`src/rtl/sw_seq_feeder_if.sv`:
```
// Symbol-stream link between the sequence feeder (master) and the Smith-Waterman core (slave).
interface sw_seq_feeder_if;
    logic        sw_valid;
    logic [1:0]  sw_data_s;
    logic [1:0]  sw_data_t;
    logic        sw_finish;
    logic [11:0] sw_max;

    modport master (output sw_valid, sw_data_s, sw_data_t, input sw_finish, sw_max);
    modport slave  (input sw_valid, sw_data_s, sw_data_t, output sw_finish, sw_max);
endinterface

```
`src/rtl/sw_seq_feeder.sv`:
```
// Streams host-loaded S/T buffers to the SW core, then captures its max score or times out.
// Optional running checksum of streamed symbols via SW_FEEDER_CHECKSUM_EN (stream_sum_o).
module sw_seq_feeder #(
    parameter int LEN         = 64,
    parameter int ADDR_W      = 6,
    parameter int TIMEOUT_CYC = 4095
) (
    input  logic              clk,
    input  logic              reset,
    input  logic              ld_we_i,
    input  logic [ADDR_W-1:0] ld_addr_i,
    input  logic [1:0]        ld_s_i,
    input  logic [1:0]        ld_t_i,
    input  logic              start_i,
    output logic              busy_o,
    output logic              done_o,
    output logic [11:0]       result_max_o,
    output logic              timeout_o,
`ifdef SW_FEEDER_CHECKSUM_EN
    output logic [7:0]        stream_sum_o,
`endif
    sw_seq_feeder_if.master   core
);

    typedef enum logic [1:0] {S_IDLE, S_STREAM, S_WAIT, S_DONE} state_t;

    localparam logic [ADDR_W:0] IDX_END = (ADDR_W+1)'(LEN);
    localparam logic [11:0]     TO_END  = 12'(TIMEOUT_CYC);

    state_t            state_q, state_d;
    logic [ADDR_W:0]   idx_q, idx_d;
    logic [11:0]       cnt_q, cnt_d;
    logic              valid_q, valid_d;
    logic [1:0]        ds_q, ds_d;
    logic [1:0]        dt_q, dt_d;
    logic              busy_q, busy_d;
    logic              done_q, done_d;
    logic [11:0]       res_q, res_d;
    logic              to_q, to_d;
`ifdef SW_FEEDER_CHECKSUM_EN
    logic [7:0]        sum_q, sum_d;
`endif

    logic [1:0] mem_s_q [LEN];
    logic [1:0] mem_t_q [LEN];

    // Buffer is only writable while idle, so a run always sees a frozen snapshot.
    always_ff @(posedge clk) begin
        if (state_q == S_IDLE && ld_we_i) begin
            mem_s_q[ld_addr_i] <= ld_s_i;
            mem_t_q[ld_addr_i] <= ld_t_i;
        end
    end

    always_comb begin
        state_d = state_q;
        idx_d   = idx_q;
        cnt_d   = cnt_q;
        valid_d = valid_q;
        ds_d    = ds_q;
        dt_d    = dt_q;
        busy_d  = busy_q;
        done_d  = done_q;
        res_d   = res_q;
        to_d    = to_q;
`ifdef SW_FEEDER_CHECKSUM_EN
        sum_d   = valid_q ? sum_q + {4'b0000, ds_q, dt_q} : sum_q;
`endif
        case (state_q)
            S_IDLE: begin
                if (start_i && !ld_we_i) begin
                    state_d = S_STREAM;
                    valid_d = 1'b1;
                    ds_d    = mem_s_q[0];
                    dt_d    = mem_t_q[0];
                    idx_d   = (ADDR_W+1)'(1);
                    busy_d  = 1'b1;
`ifdef SW_FEEDER_CHECKSUM_EN
                    sum_d   = 8'd0;
`endif
                end
            end
            S_STREAM: begin
                if (idx_q == IDX_END) begin
                    state_d = S_WAIT;
                    valid_d = 1'b0;
                    ds_d    = 2'd0;
                    dt_d    = 2'd0;
                    cnt_d   = 12'd0;
                end else begin
                    ds_d  = mem_s_q[idx_q[ADDR_W-1:0]];
                    dt_d  = mem_t_q[idx_q[ADDR_W-1:0]];
                    idx_d = idx_q + 1'b1;
                end
            end
            S_WAIT: begin
                // Finish takes priority over a coincident timeout.
                if (core.sw_finish) begin
                    state_d = S_DONE;
                    res_d   = core.sw_max;
                    to_d    = 1'b0;
                    done_d  = 1'b1;
                    busy_d  = 1'b0;
                end else if (cnt_q + 12'd1 == TO_END) begin
                    state_d = S_DONE;
                    res_d   = 12'd0;
                    to_d    = 1'b1;
                    done_d  = 1'b1;
                    busy_d  = 1'b0;
                end else begin
                    cnt_d = cnt_q + 12'd1;
                end
            end
            S_DONE: begin
                done_d  = 1'b0;
                state_d = S_IDLE;
            end
            default: state_d = S_IDLE;
        endcase
    end

    always_ff @(posedge clk or posedge reset) begin
        if (reset) begin
            state_q <= S_IDLE;
            idx_q   <= '0;
            cnt_q   <= '0;
            valid_q <= 1'b0;
            ds_q    <= 2'd0;
            dt_q    <= 2'd0;
            busy_q  <= 1'b0;
            done_q  <= 1'b0;
            res_q   <= 12'd0;
            to_q    <= 1'b0;
`ifdef SW_FEEDER_CHECKSUM_EN
            sum_q   <= 8'd0;
`endif
        end else begin
            state_q <= state_d;
            idx_q   <= idx_d;
            cnt_q   <= cnt_d;
            valid_q <= valid_d;
            ds_q    <= ds_d;
            dt_q    <= dt_d;
            busy_q  <= busy_d;
            done_q  <= done_d;
            res_q   <= res_d;
            to_q    <= to_d;
`ifdef SW_FEEDER_CHECKSUM_EN
            sum_q   <= sum_d;
`endif
        end
    end

    assign core.sw_valid  = valid_q;
    assign core.sw_data_s = ds_q;
    assign core.sw_data_t = dt_q;
    assign busy_o         = busy_q;
    assign done_o         = done_q;
    assign result_max_o   = res_q;
    assign timeout_o      = to_q;
`ifdef SW_FEEDER_CHECKSUM_EN
    assign stream_sum_o   = sum_q;
`endif

endmodule
```
`src/flat_wrapper.sv`:
```
// flat-port wrapper written by rule: the top's interface ports become plain ports
module sw_seq_feeder_flat 
#(
    parameter int LEN         = 64,
    parameter int ADDR_W      = 6,
    parameter int TIMEOUT_CYC = 4095
)
  (clk, reset, ld_we_i, ld_addr_i, ld_s_i, ld_t_i, start_i, busy_o, done_o, result_max_o, timeout_o, core_sw_valid, core_sw_data_s, core_sw_data_t, core_sw_finish, core_sw_max);
  sw_seq_feeder_if core_i ();
  input  logic clk;
  input  logic reset;
  input  logic ld_we_i;
  input  logic [ADDR_W-1:0] ld_addr_i;
  input  logic [1:0] ld_s_i;
  input  logic [1:0] ld_t_i;
  input  logic start_i;
  output logic busy_o;
  output logic done_o;
  output logic [11:0] result_max_o;
  output logic timeout_o;
  output wire logic [$bits(core_i.sw_valid)-1:0] core_sw_valid;
  output wire logic [$bits(core_i.sw_data_s)-1:0] core_sw_data_s;
  output wire logic [$bits(core_i.sw_data_t)-1:0] core_sw_data_t;
  input wire logic [$bits(core_i.sw_finish)-1:0] core_sw_finish;
  input wire logic [$bits(core_i.sw_max)-1:0] core_sw_max;
  assign core_sw_valid = core_i.sw_valid;
  assign core_sw_data_s = core_i.sw_data_s;
  assign core_sw_data_t = core_i.sw_data_t;
  assign core_i.sw_finish = core_sw_finish;
  assign core_i.sw_max = core_sw_max;
  sw_seq_feeder #(.LEN(LEN), .ADDR_W(ADDR_W), .TIMEOUT_CYC(TIMEOUT_CYC)) u_core (.clk(clk), .reset(reset), .ld_we_i(ld_we_i), .ld_addr_i(ld_addr_i), .ld_s_i(ld_s_i), .ld_t_i(ld_t_i), .start_i(start_i), .busy_o(busy_o), .done_o(done_o), .result_max_o(result_max_o), .timeout_o(timeout_o), .core(core_i));
endmodule
```
`config.mk`:
```
export PLATFORM = ihp-sg13g2
export DESIGN_NAME = sw_seq_feeder_flat
export DESIGN_NICKNAME = d
export VERILOG_FILES = /design/src/rtl/sw_seq_feeder_if.sv /design/src/rtl/sw_seq_feeder.sv /design/src/flat_wrapper.sv
export SDC_FILE = /design/constraint.sdc
export NUM_CORES = 1
export LEC_CHECK = 0
export ABC_AREA = 1
export ABC_CLOCK_PERIOD_IN_PS = 1800
export BUFFER_PORTS_ARGS = -buffer_cell sg13g2_buf_1
export CORE_MARGIN = 22
export CORE_UTILIZATION = 55
export CTS_CLUSTER_SIZE = 7
export DETAILED_ROUTE_END_ITERATION = 10
export GPL_ROUTABILITY_DRIVEN = 0
export PLACE_DENSITY = 0.82
export SYNTH_ARGS = -nofsm -noshare
export SYNTH_HDL_FRONTEND = slang
export SYNTH_SLANG_ARGS = --single-unit
```
`constraint.sdc`:
```
create_clock -name clk -period 1.8 [get_ports clk]
set_clock_uncertainty 0.1 [all_clocks]
set_input_delay 0.09 -clock clk [delete_from_list [all_inputs] [get_ports clk]]
set_output_delay 0.09 -clock clk [all_outputs]
set_load 0.02 [all_outputs]
```
==> reports/metrics.cfg, run 1 <==
[run_status]
status=complete, no violations

[power]
clkPwrFrac=0.310
p_leak_nw=1130
internal_power_mw=15.3
p_total_mw=20.3
p_sw_frac=0.243
combPwrFrac=0.187
ir_drop_v=0.0194
power_frac_seq=0.503
p_switching_mw=4.92
power_density_mw_per_mm2=640

[sta]
tightestPinTransition_ns=0.350
max_freq_mhz=568
slew_headroom=0.860
drv_fanout=0
finalCriticalPeriod_ns=1.76
fin_crit_sh=0.977
finalSetupViolCount=0
drv_slew=0
hold_violations=0

[global_routing]
grtUsageTotal=0.109
grt_max_degree=9
first_global_vias=12772
grt_pass1_wl_mm=88.5
grt_overflow_total=0
grt_antenna_before_repair=0

[critical_path]
cp-end-kind=flip-flop
path_max_fanout=8
critPathLaunchType=flip-flop
crit_path_max_incr_delay_ns=0.23
cp_data_required_time_ns=1.88
critPathSlowestCell=dfrbpq_1
crit_type=reg -> reg
crit_arrival_ns=1.84
worstPathCellList=nand2_2 > nor2_2 > nand3_1 > buf_1 > nand2_1 > nand3_1 > nor2_1 > nand3_1 > nand2_1 > nand2_2 > buf_2 > nand2_1 > o21ai_1
r2r_slack_ns=0.04

[logic_synthesis]
yosys_warnings=1
syn_avg_cell_area_sq_um=15.1
ys_ff_latch=297
yosysSeqAreaShare=0.555
syn_area_sq_mm=0.0262
synthCells=1742
synth_cell_types=28

[route]
routed_wl_mm=57.6
metal2Wirelength_mm=29.5
drc_errors=0
vias=13242
vias_per_cell=6.03
top_layer=Metal5
wl_metal4_mm=3.36
dr.pass1.iters=5
wl_metal3_mm=24.6
drt-initial-drc-count=1011
wl_per_cell_um=26.2
final_antenna_net_count=0

[clock_tree]
cts.sinks=297
insertion_delay_ns=0.32
root_buffer=buf_8
numCtsBuffers=52
h-tree-depth=3
clockBufferDepth=3
clk_pin_slew_ns=0.03
tritoncts=done

[floorplan]
die_h_um=262
die_width_um=262
ios=47
floorplan.rows=57
core_area_sq_mm=0.0470
taps=0
dieArea_sq_mm=0.0688
start_util=0.559

[run]
cap_violations=0

[placement]
port_buffers=46
dp_hpwl_mm=41.9

[final_layout]
drive_above_1_share=0.0465
utilization=0.674
area_growth_pct=20.7
antenna_cells=0
num-nets-final=2218

[worst_hold_path]
min_path_type=in -> reg

[power by group through the flow]
stage	Clock [mW]	Combinational [mW]	Sequential [mW]
6_report	6.28	3.78	10.2
4_1_cts	6.27	3.66	10.2
3_5_place_dp	0	3.59	10.2
3_3_place_gp	0	3.52	10.2
2_1_floorplan	0	2.34	10.2
5_1_grt	6.51	4.16	10.2
[cell usage after synthesis]
master,instances,share of area
buf_1,79,0.022
nor2_2,3,0.0012
dfrbpq_1,297,0.55
xnor2_1,2,0.0011
nor2b_1,21,0.0073
and3_1,1,0.00048
nand3_1,68,0.024
nor2_1,65,0.018
o21ai_1,304,0.11
buf_2,8,0.0028
inv_2,3,0.00083
nor4_2,1,0.00083
tiehi,1,0.00028
nand2_1,571,0.16
a22oi_1,30,0.012
nand3b_1,4,0.0019
nor3_1,19,0.0066
buf_4,3,0.0017
xor2_1,1,0.00055
inv_4,1,0.00042
mux2_1,4,0.0028
nand2_2,4,0.0017
buf_8,2,0.0018
nand2b_1,85,0.029
nand4_1,2,0.00083
inv_1,91,0.019
a21oi_1,70,0.024
and2_1,2,0.00069
[per-layer routing]
layer	vias to the layer above	GRT usage
Metal4	25	0.00335
Metal5	-	0
Metal2	6137	0.277
Metal1	6574	-
Metal3	506	0.168
[path summary, 6_finish.rpt]
check,from,endpoint,cells past startpoint
setup reg to reg,u_core.cnt_q[0],u_core.result_max_o[8],13
hold / removal,ld_t_i[0],u_core.mem_t_q[21][0],4
hold reg to reg,u_core.mem_t_q[5][0],u_core.mem_t_q[5][0],2
max in group asynchronous,reset,u_core.cnt_q[3],4
min in group asynchronous,reset,u_core.result_max_o[5],3
setup / recovery,u_core.cnt_q[0],u_core.result_max_o[8],13
[what timing repair did]
item                                    CTS  global route
cloned                                    0             0
setup buffers                             2             4
endpoints found under the hold margin    18             0
endpoints found under the setup margin    1            26
hold buffers                             15             0
resized for setup                         0            12
pin swaps                                 1             2
[worst max-delay path, delay by kind of cell, from the launching register on]
| family | cells | cell delay (ns) |
|---|---|---|
| DFF | 1 | 0.23 |
| AOI/OAI and AO/OA | 1 | 0.08 |
| buffers and inverters | 2 | 0.27 |
| and+or+nand+nor | 10 | 0.96 |
[area by class of cell]
type / count / area (sq um)
clock buffers: 57 / 2390
clock inverters: 1 / 10.9
fillers: 2270 / 15300
inverters: 95 / 530
multi-input cells: 1257 / 10400
flip-flops and latches: 297 / 14600
tie cells: 256 / 1860
repair buffers: 232 / 1910
[state kept, by name, indices dropped and copies added (netlist names)]
signal,cells
u_core.mem_s_q,128
u_core.mem_t_q,128
u_core.cnt_q,12
u_core.result_max_o,12
u_core.idx_q,7
u_core.core.sw_data_s,2
u_core.core.sw_data_t,2
u_core.state_q,2
u_core.busy_o,1
u_core.core.sw_valid,1
u_core.done_o,1
u_core.timeout_o,1
[cell usage in the layout, fill, tap and decap left out, drive strengths merged]
cell type / Yosys / layout
nor2: 68 / 68
and3: 1 / 1
tiehi: 1 / 256
o21ai: 304 / 304
a21oi: 70 / 70
buf: 92 / 274
and2: 2 / 2
mux2: 4 / 4
nand2b: 85 / 85
xor2: 1 / 1
nand3: 68 / 68
nand2: 575 / 575
nor2b: 21 / 21
xnor2: 2 / 2
nor4: 1 / 1
a22oi: 30 / 30
dfrbpq: 297 / 297
dlygate4sd3: 0 / 15
inv: 95 / 96
nor3: 19 / 19
nand3b: 4 / 4
nand4: 2 / 2
[kinds of logic after synthesis]
| logic type | share of synthesized area |
|---|---|
| multiplexers | 0.00277 |
| XOR/XNOR | 0.00166 |
| AO/OA/AOI/OAI | 0.142 |
| AND/OR/NAND/NOR | 0.250 |
| buffers and inverters | 0.0482 |
| flip-flops | 0.555 |
| other | 0.000277 |
[stage by stage]
step / hold WS (ns) / setup WS, ns / cells / instance area (sq um) / TNS (ns)
finish: 0.0539 / 0.0409 / 2195 / 31700 / 0
global route: 0.0519 / -0.0398 / 2195 / 31700 / -0.0690
CTS: 0.0325 / 0.0164 / 2191 / 31600 / 0
detailed placement: 0.172 / 0.0441 / 2116 / 28900 / 0
global placement: 0.170 / 0.0754 / 2116 / 28900 / 0
floorplan: 0.100 / 0.399 / 1997 / 28100 / 0
Note: power is estimated with default switching activity, not from simulation.
==> inputs of run 2 (changes only) <==
--- a/config.mk
+++ b/config.mk
@@ -9,11 +9,12 @@
 export ABC_CLOCK_PERIOD_IN_PS = 1800
 export BUFFER_PORTS_ARGS = -buffer_cell sg13g2_buf_1
 export CORE_MARGIN = 22
-export CORE_UTILIZATION = 55
+export CORE_UTILIZATION = 38
 export CTS_CLUSTER_SIZE = 7
 export DETAILED_ROUTE_END_ITERATION = 10
 export GPL_ROUTABILITY_DRIVEN = 0
-export PLACE_DENSITY = 0.82
+export PLACE_DENSITY = 0.62
+export RECOVER_POWER = 50
 export SYNTH_ARGS = -nofsm -noshare
 export SYNTH_HDL_FRONTEND = slang
 export SYNTH_SLANG_ARGS = --single-unit
==> run 2 against run 1 <==
First-iteration DRC count fell by 33%. Setup slack improved by 0.085 ns. Sequential share of layout area fell by 0.067 points. Register-to-register slack improved by 0.09 ns. Maximum frequency rose by 5.1%. Final cell count fell by 0.36%. Highest routed layer unchanged.
==> reports/metrics.cfg, run 2 (synthesized netlist as in run 1, its figures left out) <==
[floorplan]
start_util=0.383  ; -0.176
die_width_um=307  ; +17%
taps=0  ; unchanged
floorplan.rows=69  ; +21%
ios=47  ; unchanged
core_area_sq_mm=0.0685  ; +46%
die_h_um=307  ; +17%
dieArea_sq_mm=0.0941  ; +37%

[route]
metal2Wirelength_mm=29.6  ; +0.32%
wl_per_cell_um=26.6  ; +1.5%
drt-initial-drc-count=681  ; -33%
routed_wl_mm=58.3  ; +1.1%
wl_metal4_mm=2.07  ; -39%
drc_errors=0  ; unchanged
vias_per_cell=5.79  ; -4.0%
final_antenna_net_count=0  ; unchanged
dr.pass1.iters=5  ; unchanged
vias=12662  ; -4.4%
wl_metal3_mm=26.5  ; +8.0%

[sta]
max_freq_mhz=597  ; +5.1%
finalCriticalPeriod_ns=1.67  ; -0.0854 ns
fin_crit_sh=0.930  ; -0.0474
tightestPinTransition_ns=0.328  ; -0.0223 ns
slew_headroom=0.869  ; +0.00888
drv_fanout=0  ; unchanged
setup_slack_ns=0.126  ; +0.0854 ns
hold_violations=0  ; unchanged
drv_slew=0  ; unchanged
finalSetupViolCount=0  ; unchanged

[placement]
place_ws_ns=0.0357  ; -0.00835 ns
port_buffers=46  ; unchanged
dp_hpwl_mm=43.1  ; +2.8%

[critical_path]
crit_arrival_ns=1.79  ; -0.05 ns
cp_data_required_time_ns=1.91  ; +0.03 ns
cp-end-kind=flip-flop
path_max_fanout=8  ; unchanged
crit_type=reg -> reg
critPathLaunchType=flip-flop

[final_layout]
drive_above_1_share=0.0540  ; +0.00749
utilization=0.463  ; -0.211
num-nets-final=2210  ; -0.36%
area_growth_pct=20.9
fillers=4094  ; +80%
layout_common_cells=nand2_1, o21ai_1, dfrbpq_1
antenna_cells=0  ; unchanged
final_common_cell=nand2_1
top_regs=u_core.mem_s_q x128, u_core.mem_t_q x128

[global_routing]
grt_pass1_wl_mm=88.2  ; -0.39%
grt_overflow_total=0  ; unchanged
grt_max_degree=9  ; unchanged
grtUsageTotal=0.0806  ; -0.0284
use_metal2=0.194  ; -0.0831
grt_util_metal3=0.132  ; -0.0354
grt_antenna_before_repair=0  ; unchanged
top_usage_layer=Metal2
gr-usage-metal4=0.00274  ; -0.000613
first_global_vias=12709  ; -0.49%

[clock_tree]
tritoncts=done
numCtsBuffers=52  ; unchanged
root_buffer=buf_8
insertion_delay_ns=0.33  ; about the same
clk_pin_slew_ns=0.03  ; about the same
clockBufferDepth=3  ; unchanged
h-tree-depth=3  ; unchanged
cts.sinks=297  ; unchanged

[run]
cap_violations=0  ; unchanged

[power]
p_leak_nw=2460  ; +120%
power_density_mw_per_mm2=644  ; +0.59%
ir_drop_v=0.0157  ; -19%

[worst_hold_path]
min_path_type=in -> reg

[run_status]
status=complete, no violations

[run 2: changes by cell type in the layout (fill, tap and decap cells not counted), sizes merged]
cell,delta
buf,-9
dlygate4sd3,+1
[run 2: where the power goes]
part	switching, mW	internal (mW)
Combinational	2.65	1.28
Clock	2.10	4.22
Sequential	0.268	9.88
Total	5.02	15.4
[run 2: area by class of cell]
type | count | area, sq um | area share
Inverter | 95 | 526 | 0.0166
Tie cell | 256 | 1860 | 0.0586
Clock inverter | 1 | 10.9 | 0.000343
Timing Repair Buffer | 224 | 1960 | 0.0617
Sequential cell | 297 | 14500 | 0.459
Clock buffer | 57 | 2390 | 0.0754
Multi-Input combinational cell | 1257 | 10400 | 0.328
[run 2: worst paths after layout]
check | startpoint | end | slack, ns | cells after the start
worst min-delay path | ld_s_i[0] | u_core.mem_s_q[24][0] | 0.06 | 3
worst max register to register | u_core.idx_q[2] | u_core.core.sw_data_s[1] | 0.13 | 13
worst max-delay path | u_core.idx_q[2] | u_core.core.sw_data_s[1] | 0.13 | 13
min in group asynchronous | reset | u_core.state_q[1] | 0.41 | 3
worst min register to register | u_core.result_max_o[2] | u_core.result_max_o[2] | 0.19 | 2
max in group asynchronous | reset | u_core.cnt_q[5] | 0.73 | 5
[run 2: routing by layer]
layer / up-vias / share of wire
Metal4: 4 / 0.035
Metal1: 6543 / -
Metal2: 5847 / 0.51
Metal3: 268 / 0.46
Metal5: - / 0.0010
[run 2: worst max-delay path, cell delays in order (launching register included)]
cell and delay, ns:
dfrbpq_1 0.21, buf_4 0.15, buf_1 0.14, buf_2 0.16
o21ai_1 0.09, o21ai_1 0.15, nand2_1 0.11, nand2_1 0.06
nand2_1 0.05, a21oi_1 0.14, nor2_1 0.07, nand2_1 0.04
nand2_1 0.05, nand2_1 0.04
[run 2: through the flow]
stage	TNS, ns	hold slack, ns	power (mW)	instance area [sq um]	cells
floorplan	0	0.100	12.5	28100	1997
global placement	0	0.164	14.0	29000	2108
detailed placement	0	0.168	14.0	29000	2108
CTS	0	0.0260	20.4	31600	2182
global route	-0.00227	0.0503	21.1	31700	2187
finish	0	0.0561	20.4	31700	2187
[run 2: repair_timing]
action,in CTS,in global routing
endpoints found under the setup margin,0,21
gates resized for setup,0,8
hold endpoints to repair,24,0
setup buffers,0,5
hold buffers,16,0
==> inputs of run 3 (changes only) <==
--- a/config.mk
+++ b/config.mk
@@ -6,7 +6,7 @@
 export NUM_CORES = 1
 export LEC_CHECK = 0
 export ABC_AREA = 1
-export ABC_CLOCK_PERIOD_IN_PS = 1800
+export ABC_CLOCK_PERIOD_IN_PS = 2000
 export BUFFER_PORTS_ARGS = -buffer_cell sg13g2_buf_1
 export CORE_MARGIN = 22
 export CORE_UTILIZATION = 38
==> constraint.sdc (replaced) <==
create_clock -name clk -period 2 [get_ports clk]
set_clock_uncertainty 0.1 [all_clocks]
set_input_delay 0.1 -clock clk [delete_from_list [all_inputs] [get_ports clk]]
set_output_delay 0.1 -clock clk [all_outputs]
set_load 0.02 [all_outputs]
==> run 3 against run 2 <==
Sequential share of layout area grew 0.43 points. Global-route usage is 0.11 points lower. Die area is the same. Count of clock-buffer cells in the layout did not move. Sequential power fell by 9%. Final cell count is 0.82% lower. Total power shrank 11%. Largest cell class unchanged. Largest power group unchanged.
==> reports/metrics.cfg, run 3 (synthesized netlist as in run 1, its figures left out) <==
[global_routing]
first_global_vias=12560  ; -1.2%
grt_max_degree=9  ; unchanged
use_metal2=0.191  ; -0.00260
top_usage_layer=Metal2
grt_util_metal3=0.132  ; -0.000719
gr-usage-metal4=0.00114  ; -0.00160
grt_pass1_wl_mm=87.5  ; -0.83%
grt_antenna_before_repair=0  ; unchanged
grt_overflow_total=0  ; unchanged
grtUsageTotal=0.0795  ; -0.00113

[floorplan]
core_area_sq_mm=0.0685  ; unchanged
dieArea_sq_mm=0.0941  ; unchanged
die_width_um=307  ; unchanged
die_h_um=307  ; unchanged
taps=0  ; unchanged
start_util=0.383  ; unchanged
floorplan.rows=69  ; unchanged
ios=47  ; unchanged

[power]
p_switching_mw=4.43  ; -12%
combPwrFrac=0.184  ; -0.009
power_frac_seq=0.503  ; +0.006
p_sw_frac=0.243  ; -0.00250
power_density_mw_per_mm2=580  ; -9.9%
internal_power_mw=13.8  ; -10%
p_leak_nw=2460  ; about the same
clkPwrFrac=0.313  ; +0.003
ir_drop_v=0.0304  ; +94%

[clock_tree]
clk_pin_slew_ns=0.03  ; about the same
numCtsBuffers=52  ; unchanged
cts_setup_buffers=0  ; unchanged
h-tree-depth=3  ; unchanged
clockBufferDepth=3  ; unchanged
root_buffer=buf_8
cts.sinks=297  ; unchanged
insertion_delay_ns=0.33  ; about the same
tritoncts=done

[worst_hold_path]
min_path_type=in -> reg

[run_status]
status=complete, no violations

[sta]
rsz0062_at_grt=no
setup_tns_ns=0  ; unchanged
slew_headroom=0.822  ; -0.0474
max_freq_mhz=537  ; -10%
tightestPinTransition_ns=0.447  ; +0.119 ns
drv_fanout=0  ; unchanged
finalCriticalPeriod_ns=1.86  ; +0.188 ns
setup_slack_ns=0.138  ; +0.0117 ns
drv_slew=0  ; unchanged
finalSetupViolCount=0  ; unchanged
hold_violations=0  ; unchanged
fin_crit_sh=0.931  ; +0.00118

[critical_path]
path_max_fanout=8  ; unchanged
crit_type=reg -> reg
cp-end-kind=flip-flop
critPathLaunchType=flip-flop
cp_data_required_time_ns=2.10  ; +0.19 ns
crit_arrival_ns=1.96  ; +0.17 ns

[run]
cap_violations=0  ; unchanged

[final_layout]
final_common_cell=nand2_1
antenna_cells=0  ; unchanged
num-nets-final=2192  ; -0.81%
drive_above_1_share=0.0387  ; -0.0152
utilization=0.458  ; -0.00432
layout_common_cells=nand2_1, o21ai_1, dfrbpq_1
top_regs=u_core.mem_s_q x128, u_core.mem_t_q x128
area_growth_pct=19.7

[route]
drc_errors=0  ; unchanged
routed_wl_mm=57.4  ; -1.5%
final_antenna_net_count=0  ; unchanged
dr.pass1.iters=5  ; unchanged
vias_per_cell=5.83  ; +0.62%
wl_per_cell_um=26.5  ; -0.70%
vias=12636  ; -0.21%
drt-initial-drc-count=848  ; +25%

[placement]
dp_hpwl_mm=42.9  ; -0.37%
port_buffers=46  ; unchanged
place_ws_ns=0.101  ; +0.0654 ns

==> run 3: cell types whose count changed in the layout (fill, tap and decap cells not counted), sizes merged <==
cell / before / now
buf: 265 / 248
dlygate4sd3: 16 / 15
==> run 3: metrics by stage <==
stage               power, mW  instances  area, sq um  hold slack [ns]
global route             18.9       2169        31400           0.0282
global placement         12.5       2096        28800            0.176
detailed placement       12.5       2096        28800            0.180
CTS                      18.2       2169        31400          0.00925
finish                   18.2       2169        31400           0.0142
floorplan                11.3       1997        28100            0.110
==> run 3: critical path, cell delays in order (launching register included) <==
cell      delay, ns
dfrbpq_1       0.30
buf_2          0.18
buf_2          0.16
buf_1          0.19
nand3_1        0.12
nand2_1        0.05
nand2_1        0.05
nand2_1        0.10
nand2_1        0.07
nand2_1        0.05
nand3_1        0.14
nand2_1        0.08
nand2_1        0.07
a21oi_1        0.08
==> run 3: timing repair <==
action                                  CTS  global route
gates resized for setup                   0             3
endpoints found under the hold margin    17             0
hold buffers                             15             0
endpoints found under the setup margin    0             4
==> run 3: final cells by class <==
cell class                 instances  area, sq um
fill                            4133        37100
inverter                          95          528
clock buffer                      57         2390
multi-input combinational       1257        10400
clock inverter                     1         10.9
timing repair buffer             206         1680
tie                              256         1860
sequential                       297        14500
==> run 3: power groups by stage <==
stage | Combinational (mW) | Sequential (mW) | Clock (mW)
after CTS | 3.31 | 9.15 | 5.74
after detailed placement | 3.28 | 9.22 | 0
after global routing | 3.75 | 9.20 | 5.96
after global placement | 3.25 | 9.21 | 0
after floorplan | 2.11 | 9.17 | 0
final | 3.34 | 9.15 | 5.70
==> run 3: final timing paths <==
path / to / slack [ns] / from / cells past startpoint
max in group asynchronous: u_core.cnt_q[10] / 1.22 / reset / 4
setup reg to reg: u_core.core.sw_data_t[1] / 0.14 / u_core.idx_q[0] / 13
setup / recovery: u_core.core.sw_data_t[1] / 0.14 / u_core.idx_q[0] / 13
min in group asynchronous: u_core.result_max_o[9] / 0.05 / reset / 2
hold reg to reg: u_core.mem_t_q[2][1] / 0.19 / u_core.mem_t_q[2][1] / 2
hold / removal: u_core.mem_t_q[13][0] / 0.01 / ld_t_i[0] / 3
==> run 3: metal layers <==
layer / wire length (um) / up-vias
Metal4: 2170 / 2
Metal2: 28900 / 5824
Metal3: 26300 / 293
Metal1: - / 6517
Metal5: 27 / -
